[config.mk]
export PLATFORM = ihp-sg13g2
export DESIGN_NAME = menu_nav_ctrl_flat
export DESIGN_NICKNAME = d
export VERILOG_FILES = /design/src/rtl/menu_nav_ctrl_if.sv /design/src/rtl/menu_nav_ctrl.sv /design/src/flat_wrapper.sv
export SDC_FILE = /design/constraint.sdc
export NUM_CORES = 1
export LEC_CHECK = 0
export BUFFER_PORTS_ARGS = -buffer_cell sg13g2_buf_4
export CAP_MARGIN = 10
export CELL_PAD_IN_SITES_DETAIL_PLACEMENT = 0
export CELL_PAD_IN_SITES_GLOBAL_PLACEMENT = 1
export CORE_MARGIN = 20
export CORE_UTILIZATION = 45
export CTS_CLUSTER_DIAMETER = 40
export DETAILED_ROUTE_END_ITERATION = 16
export PLACE_DENSITY_LB_ADDON = 0.1
export SLEW_MARGIN = 20
export SYNTH_ARGS = -nofsm -noshare
export SYNTH_HDL_FRONTEND = slang
export SYNTH_SLANG_ARGS = --single-unit
[constraint.sdc]
create_clock -name clk_50M -period 3.2 [get_ports clk_50M]
set_input_delay 0.32 -clock clk_50M [delete_from_list [all_inputs] [get_ports clk_50M]]
set_output_delay 0.32 -clock clk_50M [all_outputs]
set_load 0.05 [all_outputs]
[src/rtl/menu_nav_ctrl_if.sv]
// Front-panel key pulses in, menu state and committed configuration out.
// master drives the keys (panel side); slave is the navigation controller.
interface menu_nav_ctrl_if #(
  parameter int unsigned N_MENU  = 3,
  parameter int unsigned N_FIELD = 4,
  parameter int unsigned VAL_W   = 2
);
  localparam int unsigned MSEL_W = (N_MENU > 1) ? $clog2(N_MENU) : 1;
  localparam int unsigned FSEL_W = $clog2(N_FIELD + 1);
  localparam int unsigned BANK_W = N_FIELD * VAL_W;

  logic              key_left;
  logic              key_right;
  logic              key_up;
  logic              key_down;
  logic              key_confirm;
  logic              key_quit;
  logic [1:0]        level;
  logic [MSEL_W-1:0] menu_sel;
  logic [N_MENU-1:0] menu_act;
  logic [FSEL_W-1:0] field_sel;
  logic [BANK_W-1:0] edit_vals;
  logic [BANK_W-1:0] cfg_out;
  logic              cfg_valid;
  logic              apply_stb;

  modport master (
    output key_left, key_right, key_up, key_down, key_confirm, key_quit,
    input  level, menu_sel, menu_act, field_sel, edit_vals, cfg_out, cfg_valid, apply_stb
  );

  modport slave (
    input  key_left, key_right, key_up, key_down, key_confirm, key_quit,
    output level, menu_sel, menu_act, field_sel, edit_vals, cfg_out, cfg_valid, apply_stb
  );
endinterface

[src/rtl/menu_nav_ctrl.sv]
// Key-driven menu navigation: TOP item select, EDIT field bank, RUN with
// committed configuration. One key action per cycle, all outputs registered.
module menu_nav_ctrl #(
  parameter int unsigned N_MENU  = 3,
  parameter int unsigned N_FIELD = 4,
  parameter int unsigned VAL_W   = 2,
  parameter int unsigned VAL_MAX = 3
) (
  input  logic           clk_50M,
  input  logic           rst_n,
  menu_nav_ctrl_if.slave bus
);
  localparam int unsigned MSEL_W = (N_MENU > 1) ? $clog2(N_MENU) : 1;
  localparam int unsigned FSEL_W = $clog2(N_FIELD + 1);
  localparam int unsigned BANK_W = N_FIELD * VAL_W;

  typedef enum logic [1:0] {
    LVL_TOP  = 2'd0,
    LVL_EDIT = 2'd1,
    LVL_RUN  = 2'd2
  } level_e;

  typedef enum logic [2:0] {
    ACT_NONE,
    ACT_QUIT,
    ACT_CONFIRM,
    ACT_UP,
    ACT_DOWN,
    ACT_LEFT,
    ACT_RIGHT
  } act_e;

  level_e            level_q,   level_d;
  logic [MSEL_W-1:0] sel_q,     sel_d;
  logic [N_MENU-1:0] mact_q,    mact_d;
  logic [FSEL_W-1:0] field_q,   field_d;
  logic [BANK_W-1:0] edit_q,    edit_d;
  logic [BANK_W-1:0] cfg_q,     cfg_d;
  logic              valid_q,   valid_d;
  logic              stb_q,     stb_d;
  act_e              act;

  function automatic logic [VAL_W-1:0] val_step(input logic [VAL_W-1:0] v, input logic inc);
    if (inc) return (v == VAL_W'(VAL_MAX)) ? '0 : v + VAL_W'(1);
    else     return (v == '0) ? VAL_W'(VAL_MAX) : v - VAL_W'(1);
  endfunction

  // Fixed-priority key arbitration; losers are dropped this cycle
  always_comb begin
    act = ACT_NONE;
    if      (bus.key_quit)    act = ACT_QUIT;
    else if (bus.key_confirm) act = ACT_CONFIRM;
    else if (bus.key_up)      act = ACT_UP;
    else if (bus.key_down)    act = ACT_DOWN;
    else if (bus.key_left)    act = ACT_LEFT;
    else if (bus.key_right)   act = ACT_RIGHT;
  end

  always_ff @(posedge clk_50M or negedge rst_n) begin
    if (!rst_n) begin
      level_q <= LVL_TOP;
      sel_q   <= '0;
      mact_q  <= '0;
      field_q <= '0;
      edit_q  <= '0;
      cfg_q   <= '0;
      valid_q <= 1'b0;
      stb_q   <= 1'b0;
    end else begin
      level_q <= level_d;
      sel_q   <= sel_d;
      mact_q  <= mact_d;
      field_q <= field_d;
      edit_q  <= edit_d;
      cfg_q   <= cfg_d;
      valid_q <= valid_d;
      stb_q   <= stb_d;
    end
  end

  always_comb begin
    level_d = level_q;
    sel_d   = sel_q;
    field_d = field_q;
    edit_d  = edit_q;
    cfg_d   = cfg_q;
    valid_d = valid_q;
    stb_d   = 1'b0;
    mact_d  = '0;

    case (level_q)
      LVL_TOP: begin
        case (act)
          ACT_CONFIRM: begin
            level_d = LVL_EDIT;
            field_d = '0;
          end
          ACT_LEFT:  sel_d = (sel_q == '0) ? MSEL_W'(N_MENU - 1) : sel_q - MSEL_W'(1);
          ACT_RIGHT: sel_d = (sel_q == MSEL_W'(N_MENU - 1)) ? '0 : sel_q + MSEL_W'(1);
          default: ;
        endcase
      end

      LVL_EDIT: begin
        case (act)
          ACT_QUIT: begin
            level_d = LVL_TOP;
            field_d = '0;
            edit_d  = '0;
            cfg_d   = '0;
            valid_d = 1'b0;
          end
          ACT_CONFIRM: begin
            if (field_q == FSEL_W'(N_FIELD)) begin
              level_d = LVL_RUN;
              cfg_d   = edit_q;
              valid_d = 1'b1;
              stb_d   = 1'b1;
            end
          end
          ACT_UP:   field_d = (field_q == '0) ? FSEL_W'(N_FIELD) : field_q - FSEL_W'(1);
          ACT_DOWN: field_d = (field_q == FSEL_W'(N_FIELD)) ? '0 : field_q + FSEL_W'(1);
          ACT_LEFT, ACT_RIGHT: begin
            // Apply row never matches a field index, so it is left untouched
            for (int i = 0; i < N_FIELD; i++) begin
              if (field_q == FSEL_W'(i))
                edit_d[i*VAL_W +: VAL_W] = val_step(edit_q[i*VAL_W +: VAL_W], act == ACT_RIGHT);
            end
          end
          default: ;
        endcase
      end

      LVL_RUN: begin
        if (act == ACT_QUIT) level_d = LVL_EDIT;
      end

      default: begin
        level_d = LVL_TOP;
        field_d = '0;
        edit_d  = '0;
        cfg_d   = '0;
        valid_d = 1'b0;
      end
    endcase

    if (level_d != LVL_TOP) mact_d = N_MENU'(1) << sel_d;
  end

  assign bus.level     = level_q;
  assign bus.menu_sel  = sel_q;
  assign bus.menu_act  = mact_q;
  assign bus.field_sel = field_q;
  assign bus.edit_vals = edit_q;
  assign bus.cfg_out   = cfg_q;
  assign bus.cfg_valid = valid_q;
  assign bus.apply_stb = stb_q;
endmodule

[src/flat_wrapper.sv]
// flat-port wrapper written by rule: the top's interface ports become plain ports
module menu_nav_ctrl_flat 
#(
  parameter int unsigned N_MENU  = 3,
  parameter int unsigned N_FIELD = 4,
  parameter int unsigned VAL_W   = 2,
  parameter int unsigned VAL_MAX = 3
)
  (clk_50M, rst_n, bus_key_left, bus_key_right, bus_key_up, bus_key_down, bus_key_confirm, bus_key_quit, bus_level, bus_menu_sel, bus_menu_act, bus_field_sel, bus_edit_vals, bus_cfg_out, bus_cfg_valid, bus_apply_stb);
  menu_nav_ctrl_if #(.N_MENU(N_MENU), .N_FIELD(N_FIELD), .VAL_W(VAL_W)) bus_i ();
  input  logic clk_50M;
  input  logic rst_n;
  input wire logic [$bits(bus_i.key_left)-1:0] bus_key_left;
  input wire logic [$bits(bus_i.key_right)-1:0] bus_key_right;
  input wire logic [$bits(bus_i.key_up)-1:0] bus_key_up;
  input wire logic [$bits(bus_i.key_down)-1:0] bus_key_down;
  input wire logic [$bits(bus_i.key_confirm)-1:0] bus_key_confirm;
  input wire logic [$bits(bus_i.key_quit)-1:0] bus_key_quit;
  output wire logic [$bits(bus_i.level)-1:0] bus_level;
  output wire logic [$bits(bus_i.menu_sel)-1:0] bus_menu_sel;
  output wire logic [$bits(bus_i.menu_act)-1:0] bus_menu_act;
  output wire logic [$bits(bus_i.field_sel)-1:0] bus_field_sel;
  output wire logic [$bits(bus_i.edit_vals)-1:0] bus_edit_vals;
  output wire logic [$bits(bus_i.cfg_out)-1:0] bus_cfg_out;
  output wire logic [$bits(bus_i.cfg_valid)-1:0] bus_cfg_valid;
  output wire logic [$bits(bus_i.apply_stb)-1:0] bus_apply_stb;
  assign bus_i.key_left = bus_key_left;
  assign bus_i.key_right = bus_key_right;
  assign bus_i.key_up = bus_key_up;
  assign bus_i.key_down = bus_key_down;
  assign bus_i.key_confirm = bus_key_confirm;
  assign bus_i.key_quit = bus_key_quit;
  assign bus_level = bus_i.level;
  assign bus_menu_sel = bus_i.menu_sel;
  assign bus_menu_act = bus_i.menu_act;
  assign bus_field_sel = bus_i.field_sel;
  assign bus_edit_vals = bus_i.edit_vals;
  assign bus_cfg_out = bus_i.cfg_out;
  assign bus_cfg_valid = bus_i.cfg_valid;
  assign bus_apply_stb = bus_i.apply_stb;
  menu_nav_ctrl #(.N_MENU(N_MENU), .N_FIELD(N_FIELD), .VAL_W(VAL_W), .VAL_MAX(VAL_MAX)) u_core (.clk_50M(clk_50M), .rst_n(rst_n), .bus(bus_i));
endmodule
Word level (Yosys, flattened, before mapping)
Cells that the tools add are included.

Bits in registers: 28. Output and inout port bits: 28. Word-level logic and storage cells: 116.

Add/subtract/negate cells: 12. Eq/ne operators: 26. Shifts and indexed selects: 1. Multiplexer cells: 48. Bitwise logic cells: 2. Reductions and logical operators: 16.

Operators with widths (number): $pmux 8 s2 (4); $mux 2 (22); $mux 3 (10); $ne 3x2->1 const B (6); $pmux 3 s3 (2); $reduce_and 3->1 (6); $eq 2x2->1 const B (6); $eq 3x2->1 const B (4); $eq 3x3->1 const B (4); $logic_not 2->1 (6); $add 2x1->2 const B (5); $sub 2x1->2 const B (5); $mux 8 (1); $pmux 2 s2 (2); $eq 3x1->1 const B (2); $pmux 2 s3 (1); $mux 1 (4); $ne 4x3->1 const B (1); $pmux 1 s2 (2); $reduce_or 2->1 (2); $add 3x1->3 const B (1); $logic_not 3->1 (1); $ne 3x1->1 const B (1); $shl 1x2->3 const A (1); other kinds (5) (6).

Depth between registers and ports, before layout
Gate-level depths: netlist of the first run.

Depth in word-level cells: 11. Mapped depth: 8.

Least setup slack after synthesis of the first run
OpenSTA, ideal clock, no wires.

Path type: flip-flop to flip-flop. Start: register u_core.field_q[2], in the netlist u_core.bus.field_sel[2]. End: register u_core.cfg_q[2], in the netlist u_core.bus.cfg_out[2]. Library setup time: 0.118 ns. Arrival time: 1.135 ns. Data required time: 3.082 ns. Setup slack: 1.946 ns. Cell stages (with the launch flop): 7. Cell sequence: dfrbpq_1 -> inv_1 -> nor4_1 -> and3_1 -> buf_4 -> a22oi_1 -> inv_1.

Cells in the longest elaborated chain, start to end: 3.

Ends and longest elaborated chain: start: declaration (RTL line menu_nav_ctrl.sv:36) `logic [FSEL_W-1:0] field_q, field_d;`; start signal: assignment (RTL line menu_nav_ctrl.sv:73) `field_q <= field_d;`; $eq 3x3->1 (RTL line menu_nav_ctrl.sv:114) `if (field_q == FSEL_W'(N_FIELD)) begin`; $ne 3x2->1 (no source line); $reduce_and 3->1 (no source line); end signal: assignment (RTL line menu_nav_ctrl.sv:75) `cfg_q <= cfg_d;`; end: declaration (RTL line menu_nav_ctrl.sv:38) `logic [BANK_W-1:0] cfg_q, cfg_d;`.

No other way between the ends. A chain may end at the register's enable or synchronous reset.

Worst setup path in the final report of the first run
Start: register u_core.field_q[0], in the netlist u_core.bus.field_sel[0]. End: register u_core.cfg_q[6], in the netlist u_core.bus.cfg_out[6].

The elaborated chain is that of the path after synthesis.

==> results of run 1 <==
[metal layers]
| metal | track usage | up-vias |
|---|---|---|
| Metal4 | 0.00132 | 0 |
| Metal1 | - | 783 |
| Metal2 | 0.145 | 650 |
| Metal3 | 0.0848 | 37 |
| Metal5 | 0 | - |
[cell usage after synthesis]
master            n
sg13g2_nor3_2     1
sg13g2_nor3_1     1
sg13g2_and3_1     1
sg13g2_or4_1      2
sg13g2_nand3_1    7
sg13g2_nand2b_1   3
sg13g2_xnor2_1    4
sg13g2_buf_1      2
sg13g2_buf_2      4
sg13g2_a22oi_1   13
sg13g2_xor2_1     2
sg13g2_dfrbpq_1  28
sg13g2_and2_1     4
sg13g2_or2_1      4
sg13g2_nand4_1    3
sg13g2_nand3b_1   4
sg13g2_or4_2      1
sg13g2_nand2_1   11
sg13g2_nor2b_1    5
sg13g2_a21oi_1   12
sg13g2_buf_8      2
sg13g2_a221oi_1   1
sg13g2_mux2_1     2
sg13g2_nor2_1    22
sg13g2_inv_1     19
sg13g2_nand2_2    1
sg13g2_nor4_1     3
sg13g2_a21o_1     6
sg13g2_o21ai_1   23
sg13g2_nor4_2     1
sg13g2_buf_4      2
[sequential cells by signal, indices dropped and copies added (netlist names)]
name                  cells
u_core.bus.edit_vals      8
u_core.bus.menu_act       3
u_core.bus.cfg_valid      1
u_core.bus.level          2
u_core.bus.cfg_out        8
u_core.bus.apply_stb      1
u_core.bus.field_sel      3
u_core.bus.menu_sel       2
[power breakdown]
part	switching, uW	total [uW]	internal (uW)
Sequential	9.47	497	488
Clock	71.4	129	57.8
Combinational	70.4	111	40.3
Total	151	737	586
[layout make-up]
| class | instances | area [sq um] |
|---|---|---|
| timing repair buffer | 50 | 617 |
| sequential | 28 | 1370 |
| clock buffer | 5 | 72.6 |
| multi-input combinational | 137 | 1350 |
| inverter | 19 | 103 |
| fill | 349 | 2580 |
[per-stage QoR]
stage / instances / setup slack [ns] / hold slack, ns
CTS: 239 / 1.95 / 0.262
detailed placement: 234 / 1.77 / 0.297
floorplan: 194 / 1.95 / 0.376
finish: 239 / 1.94 / 0.270
global route: 239 / 1.80 / 0.261
global placement: 234 / 1.79 / 0.291
[worst paths after layout]
check,start,end,slack (ns),cells past startpoint
worst max register to register,u_core.bus.field_sel[0]$_DFFE_PN0P_,u_core.bus.cfg_out[6]$_DFFE_PN0P_,1.94,5
worst min-delay path,bus_key_quit,u_core.bus.level[1]$_DFF_PN0_,0.27,2
worst max-delay path,u_core.bus.field_sel[0]$_DFFE_PN0P_,u_core.bus.cfg_out[6]$_DFFE_PN0P_,1.94,5
min in group asynchronous,rst_n,u_core.bus.cfg_out[5]$_DFFE_PN0P_,0.32,1
max in group asynchronous,rst_n,u_core.bus.level[0]$_DFF_PN0_,2.58,2
worst min register to register,u_core.bus.cfg_out[3]$_DFFE_PN0P_,u_core.bus.cfg_out[3]$_DFFE_PN0P_,0.31,2
[placed cells by master, fill, tap and decap left out]
cell	instances
sg13g2_buf_4	40
sg13g2_dfrbpq_1	28
sg13g2_o21ai_1	23
sg13g2_nor2_1	22
sg13g2_inv_1	19
sg13g2_buf_1	15
sg13g2_a22oi_1	13
sg13g2_a21oi_1	12
sg13g2_nand2_1	11
sg13g2_nand3_1	7
sg13g2_a21o_1	6
sg13g2_nor2b_1	5
sg13g2_and2_1	4
sg13g2_or2_1	4
sg13g2_xnor2_1	4
sg13g2_nand3b_1	4
sg13g2_nor4_1	3
sg13g2_nand4_1	3
sg13g2_nand2b_1	3
sg13g2_mux2_1	2
sg13g2_xor2_1	2
sg13g2_or4_1	2
sg13g2_nor4_2	1
sg13g2_and3_1	1
sg13g2_or4_2	1
sg13g2_nor3_2	1
sg13g2_nand2_2	1
sg13g2_nor3_1	1
sg13g2_a221oi_1	1
[kinds of logic after synthesis]
family / after synthesis / synth area share
flip-flops: 28 / 0.464
AND/OR/NAND/NOR: 74 / 0.230
multiplexers: 2 / 0.0123
XOR/XNOR: 6 / 0.0295
buffers and inverters: 29 / 0.0780
AO/OA/AOI/OAI: 55 / 0.186
[critical path, cell delays in order (launching register included)]
cell,delay (ns)
sg13g2_dfrbpq_1,0.23
sg13g2_nor4_1,0.34
sg13g2_and3_1,0.24
sg13g2_buf_1,0.18
sg13g2_a22oi_1,0.11
sg13g2_inv_1,0.04
==> run summary, run 1 <==
The Metal3 wirelength from detailed routing is 2480 um. The number of antenna violations at the first check in global routing is 0. The number of library cell types mapped by synthesis came out at 31. TritonCTS built the clock tree.

The post-route clock period utilization came out at 0.393. The count of standard-cell rows is 20. STA puts the critical path data arrival time at 1.34 ns. Summed over all instances, the cell type with the most area after synthesis is sg13g2_dfrbpq_1. The final count of hold timing violations is 0. The number of maximum-capacitance constraint violations came out at 0. The classification of the worst-slack hold path is input pin to flop. The routability congestion estimate came out at 0.492. The length of routed Metal4 wiring came out at 120 um.

The clock root buffer master is sg13g2_buf_4. The H-tree generated during clock tree synthesis spans 2 levels. The first-pass GRT wire length is about 9100 um. Headroom to the max-slew limit came out at 0.860. The number of buffers added for setup after CTS is 0. The detailed placement HPWL came out at 4510 um. The nature of the critical path startpoint is a flop. The total grt overflow came out at 0. The count of final max-slew check failures came out at 0. After detailed routing, the total wire length is 5610 um.

The final layout contains approximately 250 nets. The average detailed-routed wire length per instance is 23.5 um. The synthesis-stage register bit count is 28. The type of the worst setup path is flop to flop.

For this run, the top clock speed supported by timing is slightly below 0.8 GHz. The area of the die is 0.0147 sq mm. The via count of the first global-routing pass came to around 1,500. For this run, the detailed router's first-pass iteration total came to 4.

The die outline height came out at 121 um. The total of cells resized after clock tree synthesis is 0. The final total power came out at between 700 and 800 uW. For this run, the number of Yosys warnings is 1. The synthesized area came out at 0.00296 sq mm.

The flow ran to the end, and the final reports show no timing, DRC or antenna violations. The area growth from synthesis to layout is 19.0%. The area of the core came out at 0.00610 sq mm.

The synthesized netlist cell count is 194. The post-route Metal2 wirelength came out at approximately 3000 um. The clock sink count came out at 28.

The antenna diode instance count is 0. The final count of negative-setup-slack endpoints is 0. The top-area cell type share of the netlist area is 0.464. The slew at the pin with the worst max-slew slack is between 0.3 and 0.4 ns. STA classifies the critical path endpoint as a flop. In this run the remaining antenna-violating nets after routing total 0. The worst setup skew after layout came out at just over 0.003 ns. The largest net degree at the start of global routing came out at 9. The placed instance area is 0.00345 sq mm. The required time reported for the critical path endpoint came out at 3.29 ns. In this run the power density over the cells is 210 mW/mm^2. The shortest period the worst path allows is 1.26 ns. The clock latency at the later pin of the worst-skew pair came out at 0.20 ns. Setup repair after global routing left no endpoint under its margin. The number of max-fanout violations in the final report came to 0.

Along the worst path, the maximum fanout reaches 8. Clock tree synthesis inserted a total of 5 buffers. Yosys attributes the largest share of cell area to sg13g2_dfrbpq_1 (46%), sg13g2_o21ai_1 (7.1%), sg13g2_nor2_1 (5.4%). The number of nets produced by synthesis is 202. The share of the core filled with cells in the final layout is 0.577. A synthesized cell averages about 15 sq um.

The highest metal layer carrying signal wires in the routed design is Metal4. The total of hold buffers inserted after clock tree synthesis is 0. The detailed router placed 1,470 vias in this run. The number of buffers between clock root and the deepest sink is 2. The initial cell density of the core is 0.485. After detailed routing, the number of vias per cell comes to 6.15.

The overall global routing resource usage came out at 0.0558. The number of top-level pins came out at 36. The clock slew at the register clock pins of the worst setup and hold paths is ~0.05 ns.

The static power due to leakage is ~0.18 uW. In this run, the number of DRC markers left after iteration 0 of detailed routing was 62. For the final routed database, the setup TNS stands at 0 ns. The final standard cell area without fillers came out at 0.00352 sq mm. The remaining design rule violation count is 0.

The fraction of the yosys area taken by sequential cells came out at 0.464. The fraction of layout cells with a size suffix above 1 is 0.184. The count of buffers inserted at the top-level ports came out at 35. VDD sags by at most 1770 uV. The die span in x is 121 um. For this floorplan the total number of well-tap instances is 0.
No activity file was read; power rests on OpenSTA's default activity.
==> inputs of run 2 (changes only) <==
- ABC_AREA: not set -> 1
- CORE_UTILIZATION: 45 -> 42
- clock period: 3.2 -> 1.3 ns (I/O delays scaled with it)
==> run 2 against run 1 <==
Clock-buffer cell count unchanged; synthesized area shrank 5.8%; combinational power rose to 4.7 times the previous value; fmax increased by 15%; hold slack got worse by 0.14 ns; highest routed layer unchanged; critical path type unchanged; register-to-register slack worse by 1.7 ns; critical path depth rose by 3.
==> run summary, run 2 <==
For the finished layout, the period the worst path requires is 1.09 ns. The detailed-route via count is 1,348. The area growth from synthesis to layout is 22.4%. The overall global routing resource usage is 0.0488. The proportion of total power due to net switching is 0.255. Sorting the synthesized cells by how often they occur yields sg13g2_nand2_1 (53), sg13g2_dfrbpq_1 (28), sg13g2_inv_1 (26), sg13g2_nand3_1 (22), sg13g2_nor2_1 (16). Once layout is complete, the utilization of the core stands at 0.556. The number of nets produced by synthesis is 204. The worst hold slack is 0.126 ns. The run finished with clean final reports. Using the TritonRoute via totals, the vias-per-cell ratio works out to between 5 and 6. Of the post-synthesis cell area, the dominant cell type holds 0.493. STA classifies the critical path endpoint as a flop. The number of buffers between clock root and the deepest sink is 2.

The synthesized netlist cell count came out at 196. The total power per unit cell area is 637 mW/mm^2. The worst setup path is launched from a flop. The number of buffers added for setup after CTS came out at 0.

In this run the vertical extent of the chip is 121 um. The headroom to the max-slew limit came out at 0.911. In this run the horizontal extent of the chip is 121 um.

After the first detailed-routing iteration, the DRC count stood at 41. The count of final max-slew check failures came out at 0. By instance count, the leading cell after synthesis is sg13g2_nand2_1. The synthesized area divided by synthesized cell count came out at approximately 14 sq um.

The number of top-level pins is 36. The clock latency at the later pin of the worst-skew pair came out at 0.19 ns. The number of buffers created by CTS came out at 5. In the synthesized netlist the dominant register cell turns out to be sg13g2_dfrbpq_1. The count of buffers inserted at the top-level ports is 35. In this run the static leakage power is 0.188 uW. The first-pass GRT wire length is 8110 um. The synthesis-stage register bit count came out at 28. The total of cells resized after clock tree synthesis came out at 0.

The total wire length after detailed routing is between 4000 and 5000 um. The clock sink count is 28. The fraction of layout cells with a size suffix above 1 is 0.221. The remaining antenna violation count after routing is 0. For this run the aggregate overflow at the end of global routing stands at 0.

TritonCTS built the clock tree. The remaining design rule violation count is 0. The total of hold buffers inserted after clock tree synthesis came out at 0.

The share of power burned in registers came out at 0.613. The count of synthesis-stage warnings from yosys is 1. Routability-driven placement finished with a final weighted congestion of 0.516. The type of the worst setup path is flop to flop. The count of standard-cell rows came out at 20. The critical path data arrival time came out at 1.16 ns. The relative contribution of the clock network to total power came out at 0.144. The setup TNS came out at 0 ns. The number of antenna violations at the first check in global routing came out at 0. For the pin with the worst max-slew slack, the measured transition is 0.222 ns.

Once detailed placement completed, the half-perimeter wirelength came to between 4000 and 5000 um. The area of the die came out at 0.0147 sq mm. The number of nets in the finished design came out at about 250.

Setup repair after global routing left no endpoint under its margin. The portion of total power attributed to combinational logic is 0.243. The top cell types in the final layout, fill and taps aside, are sg13g2_nand2_1 (53), sg13g2_buf_4 (40), sg13g2_dfrbpq_1 (28), sg13g2_inv_1 (26), sg13g2_nand3_1 (22). The number of maximum-capacitance constraint violations is 0. The count of TritonRoute iterations in the first routing pass is 4. Data on the critical path is required at its endpoint by 1.37 ns. The largest net degree at the start of global routing came out at 9. Of the synthesized area, sequential elements account for 0.493. The repair_antennas step left the layout with diodes totalling 0.

The initial cell density of the core is 0.454. The final count of hold timing violations came out at 0. The library cell used most frequently in the layout, excluding fill and tap cells, is sg13g2_nand2_1. The cell area that synthesis handed to floorplanning was approximately 0.0028 sq mm.

Setup violations remaining at the end of the flow were counted as 0. The achievable clock frequency came out at 0.914 GHz. In this run the worst path has a maximum fanout of 5. The number of library cell types mapped by synthesis is 21. The number of max-fanout violations in the final report came out at 0. Clock-pin slew was measured on the worst setup and hold paths at ~0.050 ns. The net switching power came out at 553 uW. Cell internal power was estimated by the tool at around 1600 uW.

In the finished design, the share of the clock period the worst path needs comes to 0.841. The worst setup skew after layout came out at 0.00714 ns. The via count of the first global-routing pass came out at approximately 1,400. sg13g2_dfrbpq_1 takes more of the synthesized area than any other cell. The worst-case IR drop observed on VDD is 25,000 uV.

Sorting the synthesized cells by area gives the leading types as sg13g2_dfrbpq_1 (49%), sg13g2_nand2_1 (14%), sg13g2_nand3_1 (7.2%). Dividing the detail-routed wire length by the instance count gives about 20 um. The number of well taps is 0. The tightest min-delay check is of the input pin to async pin type. The area of the core is 0.00613 sq mm.

The clock root buffer master is sg13g2_buf_4. The H-tree depth is 2.
-- run 2: changes by cell type after synthesis, moves of 5 or more --
cell            before  now
sg13g2_inv_1        19   26
sg13g2_a21o_1        6    1
sg13g2_nand2_1      11   53
sg13g2_o21ai_1      23   15
sg13g2_nor2_1       22   16
sg13g2_a21oi_1      12    4
sg13g2_a22oi_1      13    0
sg13g2_nand3_1       7   22
-- run 2: cell families after synthesis --
| logic type | Yosys count | synth area share |
|---|---|---|
| XOR/XNOR | 10 | 0.0522 |
| buffers and inverters | 28 | 0.0645 |
| AO/OA/AOI/OAI | 20 | 0.0665 |
| flip-flops | 28 | 0.493 |
| AND/OR/NAND/NOR | 110 | 0.324 |
-- run 2: power by group through the flow --
stage,Clock (uW),Sequential (uW),Combinational (uW)
after floorplan,0,1470,221
after global placement,0,1340,528
after detailed placement,0,1350,528
after CTS,321,1330,531
after global routing,354,1340,572
final,312,1330,527
-- run 2: cell type report --
| class | count | area (sq um) |
|---|---|---|
| clock buffers | 5 | 72.6 |
| fillers | 351 | 2730 |
| inverters | 26 | 142 |
| multi-input cells | 140 | 1240 |
| flip-flops and latches | 28 | 1370 |
| repair buffers | 45 | 586 |
-- run 2: path summary, 6_finish.rpt --
check                      cells after the start                               from  slack (ns)                           endpoint
max reg2reg                                    8      u_core.bus.level[1]$_DFF_PN0_        0.21   u_core.bus.menu_act[2]$_DFF_PN0_
max in group asynchronous                      2                              rst_n        0.89  u_core.bus.cfg_out[1]$_DFFE_PN0P_
max                                            8      u_core.bus.level[1]$_DFF_PN0_        0.21   u_core.bus.menu_act[2]$_DFF_PN0_
min                                            1                              rst_n        0.13     u_core.bus.apply_stb$_DFF_PN0_
min reg2reg                                    2  u_core.bus.cfg_out[0]$_DFFE_PN0P_        0.30  u_core.bus.cfg_out[0]$_DFFE_PN0P_
min in group clk_50M                           3                       bus_key_quit        0.19      u_core.bus.level[0]$_DFF_PN0_
-- run 2: per-stage QoR --
stage	area [sq um]	worst slack (ns)	instances	total power [uW]
global placement	3330	0.149	239	1870
global route	3410	0.0594	244	2260
floorplan	2780	0.158	196	1690
finish	3410	0.206	244	2170
detailed placement	3330	0.157	239	1870
CTS	3400	0.173	244	2180
-- run 2: routing by layer --
metal   wire, um  GRT usage
Metal2      2540      0.119
Metal3      2310     0.0795
Metal4       119    0.00131
Metal5         0          0
-- run 2: critical path, cell delays in order (launching register included) --
cell and delay, ns:
sg13g2_dfrbpq_1 0.22, sg13g2_inv_1 0.05, sg13g2_nand2_1 0.09, sg13g2_nor2_1 0.15, sg13g2_nor2b_2 0.18, sg13g2_a21oi_1 0.06, sg13g2_nand2b_1 0.07, sg13g2_nand3_1 0.11
sg13g2_nor2b_1 0.06
